==> src/rtl/stream_pkg.sv <==
// rtl/stream_pkg.sv - shared flag positions, flag typedefs and arbiter state enum
package stream_pkg;
    localparam int MF_A = 3;
    localparam int MF_F = 2;
    localparam int MF_L = 1;
    localparam int MF_V = 0;
    localparam int SF_BUSY = 0;

    typedef logic [3:0] mflags_t;
    typedef logic [1:0] sflags_t;

    typedef enum logic {
        IDLE = 1'b0,
        LOCK = 1'b1
    } arb_state_t;
endpackage

==> src/rtl/csc_stream_arb_if.sv <==
// rtl/csc_stream_arb_if.sv - requester-side and csc-side stream bundle of the arbiter
interface csc_stream_arb_if #(
    parameter int W  = 16,
    parameter int N  = 4,
    parameter int TW = $clog2(N)
) ();
    import stream_pkg::*;

    logic [N*W-1:0] uc_d0;
    logic [N*W-1:0] uc_d1;
    logic [N*W-1:0] uc_d2;
    logic [N*4-1:0] uc_mflags;
    logic [N*2-1:0] cu_sflags;
    logic [W-1:0]   cd_d0;
    logic [W-1:0]   cd_d1;
    logic [W-1:0]   cd_d2;
    mflags_t        cd_mflags;
    logic [TW-1:0]  cd_tag;
    sflags_t        dc_sflags;

    modport master (
        output uc_d0, uc_d1, uc_d2, uc_mflags, dc_sflags,
        input  cu_sflags, cd_d0, cd_d1, cd_d2, cd_mflags, cd_tag
    );

    modport slave (
        input  uc_d0, uc_d1, uc_d2, uc_mflags, dc_sflags,
        output cu_sflags, cd_d0, cd_d1, cd_d2, cd_mflags, cd_tag
    );
endinterface

==> src/rtl/rr_pick.sv <==
// rtl/rr_pick.sv - combinational round-robin first-one finder starting at ptr
module rr_pick #(
    parameter int N  = 4,
    parameter int TW = $clog2(N)
) (
    input  logic [N-1:0]  req,
    input  logic [TW-1:0] ptr,
    output logic          valid,
    output logic [TW-1:0] idx
);
    logic [N-1:0] rot;
    logic [TW:0]  sum;

    // Rotate so bit 0 is the requester at ptr; the lowest set bit wins.
    always_comb begin
        rot   = N'({req, req} >> ptr);
        valid = |req;
        idx   = '0;
        sum   = '0;
        for (int k = N - 1; k >= 0; k--) begin
            if (rot[k]) begin
                sum = {1'b0, ptr} + (TW+1)'(k);
                if (sum >= (TW+1)'(N)) begin
                    sum = sum - (TW+1)'(N);
                end
                idx = sum[TW-1:0];
            end
        end
    end
endmodule

==> src/rtl/csc_stream_arb.sv <==
// rtl/csc_stream_arb.sv - packet-granular round-robin arbiter in front of the csc datapath
module csc_stream_arb
    import stream_pkg::*;
#(
    parameter int W  = 16,
    parameter int N  = 4,
    parameter int TW = $clog2(N)
) (
    input  logic                  clk,
    input  logic                  rst_n,
    input  logic [N-1:0]          cfg_en,
    csc_stream_arb_if.slave       bus,
    output logic                  err_orphan
);
    arb_state_t     state;
    logic [TW-1:0]  grant;
    logic [TW-1:0]  rr_ptr;
    logic [TW-1:0]  grant_next;

    logic [N-1:0]   req_vec;
    logic [N-1:0]   orphan_sel;
    logic [N-1:0]   busy;
    logic [2*N-1:0] sflags_v;
    logic           pick_valid;
    logic [TW-1:0]  pick_idx;

    mflags_t        g_mf;
    logic [W-1:0]   g_d0;
    logic [W-1:0]   g_d1;
    logic [W-1:0]   g_d2;
    logic           locked;
    logic           load_en;
    logic           g_xfer;
    logic           orphan_hit;
    logic           unused_sflag;

    assign unused_sflag = bus.dc_sflags[1];

    rr_pick #(.N(N), .TW(TW)) u_pick (
        .req   (req_vec),
        .ptr   (rr_ptr),
        .valid (pick_valid),
        .idx   (pick_idx)
    );

    always_comb begin
        locked     = (state == LOCK);
        load_en    = !bus.cd_mflags[MF_V] || !bus.dc_sflags[SF_BUSY];
        grant_next = (grant == TW'(N - 1)) ? '0 : grant + 1'b1;
        g_mf       = '0;
        g_d0       = '0;
        g_d1       = '0;
        g_d2       = '0;
        req_vec    = '0;
        orphan_sel = '0;
        busy       = '1;
        sflags_v   = '0;
        for (int i = 0; i < N; i++) begin
            req_vec[i] = cfg_en[i] & bus.uc_mflags[i*4 + MF_V] & bus.uc_mflags[i*4 + MF_F];
            if (grant == TW'(i)) begin
                g_mf = bus.uc_mflags[i*4 +: 4];
                g_d0 = bus.uc_d0[i*W +: W];
                g_d1 = bus.uc_d1[i*W +: W];
                g_d2 = bus.uc_d2[i*W +: W];
            end
        end
        // Headless beats from anyone but the lock owner are dropped, lowest index first.
        for (int i = N - 1; i >= 0; i--) begin
            if (bus.uc_mflags[i*4 + MF_V] && !bus.uc_mflags[i*4 + MF_F]
                && !(locked && grant == TW'(i))) begin
                orphan_sel    = '0;
                orphan_sel[i] = 1'b1;
            end
        end
        orphan_hit = |orphan_sel;
        g_xfer     = locked && g_mf[MF_V] && load_en;
        for (int i = 0; i < N; i++) begin
            if (!rst_n) begin
                busy[i] = 1'b1;
            end else if (orphan_sel[i]) begin
                busy[i] = 1'b0;
            end else if (locked && grant == TW'(i)) begin
                busy[i] = !load_en;
            end
            sflags_v[i*2 + SF_BUSY] = busy[i];
        end
    end

    assign bus.cu_sflags = sflags_v;

    always_ff @(posedge clk or negedge rst_n) begin
        if (!rst_n) begin
            state         <= IDLE;
            grant         <= '0;
            rr_ptr        <= '0;
            err_orphan    <= 1'b0;
            bus.cd_d0     <= '0;
            bus.cd_d1     <= '0;
            bus.cd_d2     <= '0;
            bus.cd_mflags <= '0;
            bus.cd_tag    <= '0;
        end else begin
            err_orphan <= orphan_hit;
            case (state)
                IDLE: begin
                    if (pick_valid) begin
                        grant <= pick_idx;
                        state <= LOCK;
                    end
                end
                LOCK: begin
                    if (g_xfer && g_mf[MF_L]) begin
                        rr_ptr <= grant_next;
                        state  <= IDLE;
                    end
                end
                default: state <= IDLE;
            endcase
            if (load_en) begin
                if (g_xfer) begin
                    bus.cd_d0           <= g_d0;
                    bus.cd_d1           <= g_d1;
                    bus.cd_d2           <= g_d2;
                    bus.cd_tag          <= grant;
                    bus.cd_mflags[MF_A] <= g_mf[MF_A];
                    bus.cd_mflags[MF_F] <= g_mf[MF_F];
                    bus.cd_mflags[MF_L] <= g_mf[MF_L];
                    bus.cd_mflags[MF_V] <= 1'b1;
                end else begin
                    bus.cd_mflags <= '0;
                end
            end
        end
    end
endmodule

==> src/flat_wrapper.sv <==
// flat-port wrapper written by rule: the top's interface ports become plain ports
module csc_stream_arb_flat import stream_pkg::*;
#(
    parameter int W  = 16,
    parameter int N  = 4,
    parameter int TW = $clog2(N)
)
  (clk, rst_n, cfg_en, err_orphan, bus_uc_d0, bus_uc_d1, bus_uc_d2, bus_uc_mflags, bus_dc_sflags, bus_cu_sflags, bus_cd_d0, bus_cd_d1, bus_cd_d2, bus_cd_mflags, bus_cd_tag);
  csc_stream_arb_if #(.W(W), .N(N), .TW(TW)) bus_i ();
  input  logic clk;
  input  logic rst_n;
  input  logic [N-1:0] cfg_en;
  output logic err_orphan;
  input wire logic [$bits(bus_i.uc_d0)-1:0] bus_uc_d0;
  input wire logic [$bits(bus_i.uc_d1)-1:0] bus_uc_d1;
  input wire logic [$bits(bus_i.uc_d2)-1:0] bus_uc_d2;
  input wire logic [$bits(bus_i.uc_mflags)-1:0] bus_uc_mflags;
  input wire logic [$bits(bus_i.dc_sflags)-1:0] bus_dc_sflags;
  output wire logic [$bits(bus_i.cu_sflags)-1:0] bus_cu_sflags;
  output wire logic [$bits(bus_i.cd_d0)-1:0] bus_cd_d0;
  output wire logic [$bits(bus_i.cd_d1)-1:0] bus_cd_d1;
  output wire logic [$bits(bus_i.cd_d2)-1:0] bus_cd_d2;
  output wire logic [$bits(bus_i.cd_mflags)-1:0] bus_cd_mflags;
  output wire logic [$bits(bus_i.cd_tag)-1:0] bus_cd_tag;
  assign bus_i.uc_d0 = bus_uc_d0;
  assign bus_i.uc_d1 = bus_uc_d1;
  assign bus_i.uc_d2 = bus_uc_d2;
  assign bus_i.uc_mflags = bus_uc_mflags;
  assign bus_i.dc_sflags = bus_dc_sflags;
  assign bus_cu_sflags = bus_i.cu_sflags;
  assign bus_cd_d0 = bus_i.cd_d0;
  assign bus_cd_d1 = bus_i.cd_d1;
  assign bus_cd_d2 = bus_i.cd_d2;
  assign bus_cd_mflags = bus_i.cd_mflags;
  assign bus_cd_tag = bus_i.cd_tag;
  csc_stream_arb #(.W(W), .N(N), .TW(TW)) u_core (.clk(clk), .rst_n(rst_n), .cfg_en(cfg_en), .bus(bus_i), .err_orphan(err_orphan));
endmodule
==> config.mk <==
export PLATFORM = ihp-sg13g2
export DESIGN_NAME = csc_stream_arb_flat
export DESIGN_NICKNAME = d
export VERILOG_FILES = /design/src/rtl/stream_pkg.sv /design/src/rtl/csc_stream_arb_if.sv /design/src/rtl/rr_pick.sv /design/src/rtl/csc_stream_arb.sv /design/src/flat_wrapper.sv
export SDC_FILE = /design/constraint.sdc
export NUM_CORES = 1
export LEC_CHECK = 0
export BUFFER_PORTS_ARGS = -buffer_cell sg13g2_buf_2
export CAP_MARGIN = 20
export CORE_ASPECT_RATIO = 2
export CORE_UTILIZATION = 45
export DETAILED_ROUTE_END_ITERATION = 6
export GPL_ROUTABILITY_DRIVEN = 0
export PLACE_DENSITY = 0.85
export SYNTH_ARGS = -nofsm -noshare
export SYNTH_HDL_FRONTEND = slang
export SYNTH_SLANG_ARGS = --single-unit
==> constraint.sdc <==
create_clock -name clk -period 1.55 [get_ports clk]
set_clock_uncertainty 0.2 [all_clocks]
set_input_delay 0.0775 -clock clk [delete_from_list [all_inputs] [get_ports clk]]
set_output_delay 0.0775 -clock clk [all_outputs]
set_load 0.05 [all_outputs]
After elaboration in Yosys (flattened, before gate mapping) --
Index checks and enable logic that the tools add are counted.
Storage, ports and cells: register bits 60, word-level logic and storage cells 112
Operators by class: add/subtract/negate cells 8, magnitude comparators 4, equal/unequal tests 3, shift operators 1, mux-type cells 45, bitwise gates (word level) 9, reductions and logical operators 33
Operators with widths (number):
- $mux 16 | 12
- $mux 4 | 9
- $mux 2 | 9
- $logic_and 1x1->1 | 15
- $mux 1 | 14
- $logic_not 1->1 | 11
- $ge 3x3->1 const B | 3
- $and 1x1->1 | 8
- $reduce_or 4->1 | 2
- $shr 8x2->4 | 1
- $sub 2x1->2 const B | 4
- $add 2x2->3 const B | 2
- $reduce_and 2->1 | 3
- $eq 2x2->1 const B | 2
- $add 2x1->3 const B | 1
- $ge 2x3->1 const B | 1
- $add 2x1->2 const B | 1
- $eq 2x1->1 const B | 1
- $logic_not 2->1 | 1
- $pmux 1 s2 | 1
- $logic_or 1x1->1 | 1
- $not 1->1 | 1

Logic depth before layout (Yosys ltp) --
Gate-level depths: netlist of the first run.
word-level depth 10, depth in mapped cells 7, mapped depth without buffers 5

By module --
From an unflattened synthesis of the first run, not the netlist that was laid out.
Unflattened totals: cells, all modules 280, area, all modules 7186.8 um^2
Modules (own cells, without submodules):
- csc_stream_arb | times used 1, cells each 267, area an instance 7054.3 um^2
- rr_pick | times used 1, cells each 13, area an instance 132.5 um^2

Worst setup path before layout of the first run --
No wires, ideal clock.
path kind register -> output, start register u_core.grant[1], end output port bus_cu_sflags[0], arrival 1.055 ns, data required time 1.272 ns, setup slack 0.218 ns, cell stages (with the launch flop) 6, buffers on the path 3, cells stage by stage dfrbpq_1 > buf_2 > buf_4 > buf_1 > nor3_1 > o21ai_1
On the way: cells in the longest elaborated chain, start to end 9, elaborated cells between the ends (all ways) 18, those cells by class 2 x eq/ne; 6 x mux; 10 x reduce/logical
Ends and longest elaborated chain:
- from (decl) | RTL line csc_stream_arb.sv:16 | logic [TW-1:0] grant;
- from (signal assigned) | RTL line csc_stream_arb.sv:107 | grant <= pick_idx;
- $eq 2x2->1 | RTL line csc_stream_arb.sv:70 | && !(locked && grant == TW'(i))) begin
- $logic_and 1x1->1 | RTL line csc_stream_arb.sv:70
- $logic_not 1->1 | RTL line csc_stream_arb.sv:70
- $logic_and 1x1->1 | RTL line csc_stream_arb.sv:70
- $mux 4 (3 in a row) | RTL line csc_stream_arb.sv:69 | if (bus.uc_mflags[i*4 + MF_V] && !bus.uc_mflags[i*4 + MF_F]
- $mux 1 (*) | RTL line csc_stream_arb.sv:80 | end else if (orphan_sel[i]) begin
- $mux 1 (*) | RTL line csc_stream_arb.sv:78 | if (!rst_n) begin
- to (decl) | RTL line flat_wrapper.sv:19 | output wire logic [$bits(bus_i.cu_sflags)-1:0] bus_cu_sflags;
Mark *: on every way between the ends. The rest lies on a longest branch, timed or not.

Worst setup path in the final report of the first run --
start register u_core.grant[0], end output port bus_cu_sflags[6]
On the way: cells in the longest elaborated chain, start to end 10, elaborated cells between the ends (all ways) 23, those cells by class 3 x eq/ne; 7 x mux; 13 x reduce/logical
Ends and longest elaborated chain (RTL line):
- $eq 2x2->1 | csc_stream_arb.sv:70, csc_stream_arb.sv:82
- $logic_and 1x1->1 | csc_stream_arb.sv:70, csc_stream_arb.sv:82
- $logic_not 1->1 | csc_stream_arb.sv:70
- $logic_and 1x1->1 | csc_stream_arb.sv:70
- $mux 4 (4 in a row) | csc_stream_arb.sv:69
- $mux 1 (*) | csc_stream_arb.sv:80
- $mux 1 (*) | csc_stream_arb.sv:78
Marked as above.

==> run summary, run 1 <==
Register area: 2940 um^2
Synth area leader: dfrbpq_1
Initial antenna violation count: 0
# clock sinks: 60
Clock tree buffer depth: 2
CTS clk-pin slew, worst paths: 0.03 ns
RSZ-0062 raised after global routing: yes
Main flop type after synthesis: dfrbpq_1
Power Dens Cells: 871 nW/um^2
CP arrival: 1.41 ns
Die area: 25500 um^2
Chip Height: 209 um
Worst R2R Path Depth: 5
DR iter-0 viols: 510
Max-cap viol count: 0
H-tree levels: 4
Area added between synthesis and finish: 98.2%
I/O pin cnt: 279
Antenna Violating Nets Remaining: 0
DRT Pass-1 Iters: 5
GRT Overall Usage: 13.7%
Worst vdd ir: 0.0132 V
Worst Max-Slew Pin Slew: 0.396 ns
Layout cell share with drive strength beyond 1: 39.4%
Wire per inst: 43.8 um
# setup viols final: 14
CTS Buf Count: 17
Status: finished, violations left
Synth cell types: 27
Seq cells post-synth: 60
Final worst-path cycle share: 109%
N_diodes: 0
Final instance area: 13500 um^2
Max-fanout violation count: 1
Via count: 5334
Cell count after synthesis: 264
Num rows: 45
Nets: 1004
Die width: 122 um
Multi-input gate area: 3510 um^2
Synthesis Warnings: 1
Critical path peak fanout: 5
N_taps: 0
Routed vias/inst: 6.75
Setup Crit Path Kind: reg2out
Hold Path Stages: 6
Fin cells: 790
Share of the yosys chip area belonging to registers: 43.1%
Hold Path Class: in2reg
Post-Syn Area: 6820 um^2
Worst Setup End Kind: primary output
Slew HR: 84.2%
CTS tree: built
Placed cell count: 562
Core Region: 14700 um^2
Failing checks: max-fanout violations, negative setup slack
Endpoints failing hold: 0
Largest net degree at the start of global routing: 17
HPWL after detailed placement: 17800 um
Global-route wire length before repair: 37400 um
Pleak: 267 nW
Count leader, synth: dfrbpq_1
Post-layout util: 92.0%
CP startpoint kind: register
Drt drc: 0
CP required: 1.27 ns
Period minus WS final: 1.69 ns
PortBufs: 273
Slew Limit Fails: 0
Pre-CTS setup slack: 0.0443 ns
PnR worst setup slack: -0.137 ns
Initial Util: 46.4%
Vias in the first global route: 4487
Total negative slack: -0.780 ns
CTS root buf: buf_8
Fmax: 593 MHz
Routed WL: 34600 um
Avg Cell Area, Syn: 25.8 um^2
Skew-Pair Late Insertion Delay: 0.29 ns
Ranking of synthesized cells by area: dfrbpq_1, mux4_1, mux2_1
Gr ovfl total: 0
FILL cells: 308
Area post-placement: 9390 um^2
Share of the synthesized area in the top cell type: 43.1%
Most frequent cells after synthesis: dfrbpq_1, mux4_1, mux2_1
==> layout by cell type (no fill, tap or decap), drive strengths merged, types with 2 or more instances in the layout <==
cell           n
o21ai         14
nor2b          3
buf          345
nand2         12
nand3          8
dlygate4sd3  199
nand2b         5
inv           13
and3           2
nor3           7
mux2          48
a21o           3
dfrbpq        60
mux4          52
a21oi          4
tielo          4
nand4          5
==> routing by layer <==
metal	up-vias	wire, um	GRT usage (%)
Metal1	2186	-	-
Metal2	2592	17200	37.2
Metal3	535	11700	17.9
Metal4	21	5560	1.50
Metal5	-	43	0
==> worst max-delay path, stage by stage, from the launching register on <==
cell and delay, ns:
dfrbpq_2 0.21, buf_8 0.08, nand2b_1 0.10, o21ai_1 0.17, nand3_1 0.17, o21ai_1 0.16, nand2_1 0.11, buf_8 0.12
==> sequential cells by signal, indices dropped and copies added, names as in the netlist <==
| name | cells |
|---|---|
| u_core.bus.cd_d0 | 16 |
| u_core.bus.cd_d1 | 16 |
| u_core.bus.cd_d2 | 16 |
| u_core.bus.cd_mflags | 4 |
| u_core.bus.cd_tag | 2 |
| u_core.grant | 2 |
| u_core.rr_ptr | 2 |
| u_core.err_orphan | 1 |
| u_core.locked | 1 |
==> worst paths after layout <==
check,from,end,slack [ns]
min,cfg_en[2],u_core.grant[0],0.05
max,u_core.grant[0],bus_cu_sflags[6],-0.14
min reg2reg,u_core.bus.cd_mflags[2],u_core.bus.cd_mflags[2],0.12
min in group asynchronous,rst_n,u_core.grant[0],0.20
max in group asynchronous,rst_n,u_core.bus.cd_d1[1],0.46
max reg2reg,u_core.grant[0],u_core.bus.cd_d2[10],-0.09
==> logic make-up after synthesis <==
| group | after synthesis | share of synthesized area [%] |
|---|---|---|
| AO/OA/AOI/OAI | 23 | 3.32 |
| AND/OR/NAND/NOR | 46 | 6.25 |
| multiplexers | 100 | 41.8 |
| buffers and inverters | 34 | 5.45 |
| flip-flops | 60 | 43.1 |
| other | 1 | 0.106 |
==> layout make-up <==
type / count / share of cell area (%)
Clock buffer: 17 / 5.54
Clock inverter: 4 / 0.161
Inverter: 9 / 0.376
Multi-Input combinational cell: 169 / 26.0
Sequential cell: 60 / 21.8
Tie cell: 4 / 0.215
Timing Repair Buffer: 527 / 46.0
==> what timing repair did <==
action,CTS,global route
gates resized for setup,5,8
hold buffers,119,80
setup buffers,7,4
pin swaps,2,4
endpoints found under the setup margin,4,9
endpoints found under the hold margin,63,45
==> power breakdown <==
part | internal, mW | switching, mW
Combinational | 3.01 | 3.05
Sequential | 3.20 | 0.379
Clock | 1.55 | 0.594
Total | 7.76 | 4.02
==> per-stage QoR <==
step	hold WS (ns)	total power, mW
after floorplan	-0.0255	7.52
after global placement	0.0707	8.60
after detailed placement	0.0807	8.72
after CTS	-0.0814	11.2
after global routing	0.0319	12.1
final	0.0499	11.8
Note: power is estimated with default switching activity, not from simulation.
==> run 2: changes to the inputs <==
Settings changed: CORE_UTILIZATION 45 to 40, PLACE_DENSITY 0.85 to 0.77.
==> run summary, run 2 (synthesized netlist as in run 1, its figures left out) <==
Gr ovfl total: 0 (unchanged)
CTS Buf Count: 17 (unchanged)
CP arrival: 1.41 ns (about the same)
Hold slack: 0.0500 ns (+0.000111 ns)
Critical path peak fanout: 6 (+1)
Top Registers: u_core.bus.cd_d0: 16 flops, u_core.bus.cd_d1: 16 flops, u_core.bus.cd_d2: 16 flops
Worst vdd ir: 0.0351 V (+170%)
Layout cell share with drive strength beyond 1: 40.0% (+0.66 points)
Antenna Violating Nets Remaining: 0 (unchanged)
Chip Height: 220 um (+5.1%)
GRT Overall Usage: 12.7% (-1.0 points)
Die width: 127 um (+4.3%)
CTS clk-pin slew, worst paths: 0.03 ns (about the same)
Initial antenna violation count: 0 (unchanged)
PnR worst setup slack: -0.140 ns (-0.00206 ns)
Global-route wire length before repair: 36800 um (-1.5%)
N_taps: 0 (unchanged)
Most common cell after layout, fill and taps aside: buf_2
I/O pin cnt: 279 (unchanged)
Worst Max-Slew Pin Slew: 0.253 ns (-0.143 ns)
# clock sinks: 60 (unchanged)
# setup viols final: 4 (-10)
Commonest non-fill, non-tap cells in the layout: buf_2, dlygate4sd3_1, dfrbpq_1
Routed WL: 32700 um (-5.4%)
HPWL after detailed placement: 17800 um (-0.14%)
Endpoints failing hold: 0 (unchanged)
Hold Path Class: in2reg
CP required: 1.27 ns (about the same)
Max-cap viol count: 0 (unchanged)
Max Used Layer: Metal5
Routed vias/inst: 6.40 (-5.2%)
Initial Util: 41.0% (-5.4 points)
Total negative slack: -0.212 ns (+0.567 ns)
Period minus WS final: 1.69 ns (+0.00206 ns)
WL Metal2: 17000 um (-1.2%)
Skew-Pair Late Insertion Delay: 0.29 ns (about the same)
Power Dens Cells: 853 nW/um^2 (-2.1%)
Metal3 wire len: 11900 um (+0.86%)
Slew HR: 89.9% (+5.7 points)
Failing checks: max-fanout violations, negative setup slack
FILL cells: 430 (+40%)
Nets: 1011 (+0.70%)
Final worst-path cycle share: 109% (+0.13 points)
RSZ-0062 raised after global routing: yes
Num rows: 48 (+6.7%)
Core Region: 16600 um^2 (+13%)
Pleak: 384 nW (+44%)
Fmax: 592 MHz (-0.12%)
Wire per inst: 41.1 um (-6.3%)
DR iter-0 viols: 398 (-22%)
Slew Limit Fails: 0 (unchanged)
DRT Pass-1 Iters: 4 (-1)
Via count: 5100 (-4.4%)
CTS root buf: buf_8
Worst Setup End Kind: primary output
Metal4 Wirelength: 3760 um (-32%)
CTS tree: built
Largest net degree at the start of global routing: 17 (unchanged)
Status: finished, violations left
Die area: 28000 um^2 (+9.6%)
Area added between synthesis and finish: 102%
Setup Crit Path Kind: reg2out
Tot Pwr: 11.7 mW (-0.33%)
Max-fanout violation count: 1 (unchanged)
Vias in the first global route: 4366 (-2.7%)
Drt drc: 0 (unchanged)
N_diodes: 0 (unchanged)
H-tree levels: 4 (unchanged)
Clock tree buffer depth: 2 (unchanged)
PortBufs: 273 (unchanged)
CP startpoint kind: register
## run 2: worst paths after layout
check | start | endpoint | slack (ns) | cells past startpoint
max in group asynchronous | rst_n | u_core.bus.cd_mflags[2] | 0.58 | 4
worst min register to register | u_core.bus.cd_tag[1] | u_core.bus.cd_tag[1] | 0.09 | 2
worst max register to register | u_core.grant[1] | u_core.bus.cd_d1[3] | -0.02 | 5
min in group asynchronous | rst_n | u_core.bus.cd_d2[11] | 0.22 | 2
worst min-delay path | bus_uc_mflags[5] | u_core.bus.cd_mflags[1] | 0.05 | 4
worst max-delay path | u_core.grant[0] | bus_cu_sflags[6] | -0.14 | 7
## run 2: repair_timing
action                     CTS  global route
resized for setup            6            12
hold buffers               118            88
pin swaps                    1             4
setup buffers                5             5
setup endpoints to repair    2            31
hold endpoints to repair    64            47
## run 2: area by class of cell
class | count | area (um^2) | share of cell area, %
Clock inverter | 4 | 21.8 | 0.158
Multi-Input combinational cell | 169 | 3510 | 25.5
Inverter | 9 | 49.0 | 0.356
Clock buffer | 17 | 749 | 5.44
Tie cell | 4 | 29.0 | 0.211
Sequential cell | 60 | 2940 | 21.4
Timing Repair Buffer | 534 | 6470 | 47.0
## run 2: where the power goes
group          switching, mW  internal, mW
Combinational           2.95          3.13
Clock                  0.592          1.55
Sequential             0.315          3.20
## run 2: through the flow
stage               area (um^2)  utilization, %  worst slack [ns]  cells
finish                    13800            82.8            -0.140    797
global route              13800            82.8            -0.249    797
CTS                       12200            73.5          -0.00487    704
detailed placement         9440            56.8            0.0945    560
global placement           9440            56.8             0.137    560
floorplan                  6850               -             0.218    267
## run 2: routing by layer
metal	up-vias	GRT usage (%)
Metal5	-	0
Metal4	7	1.68
Metal3	402	16.6
Metal2	2490	34.6
Metal1	2201	-
## run 2: worst max-delay path, stage by stage, from the launching register on
cell	delay (ns)
dfrbpq_2	0.19
buf_8	0.08
nand2b_1	0.10
o21ai_1	0.18
nand3_1	0.16
o21ai_1	0.15
nand2_1	0.13
buf_8	0.13
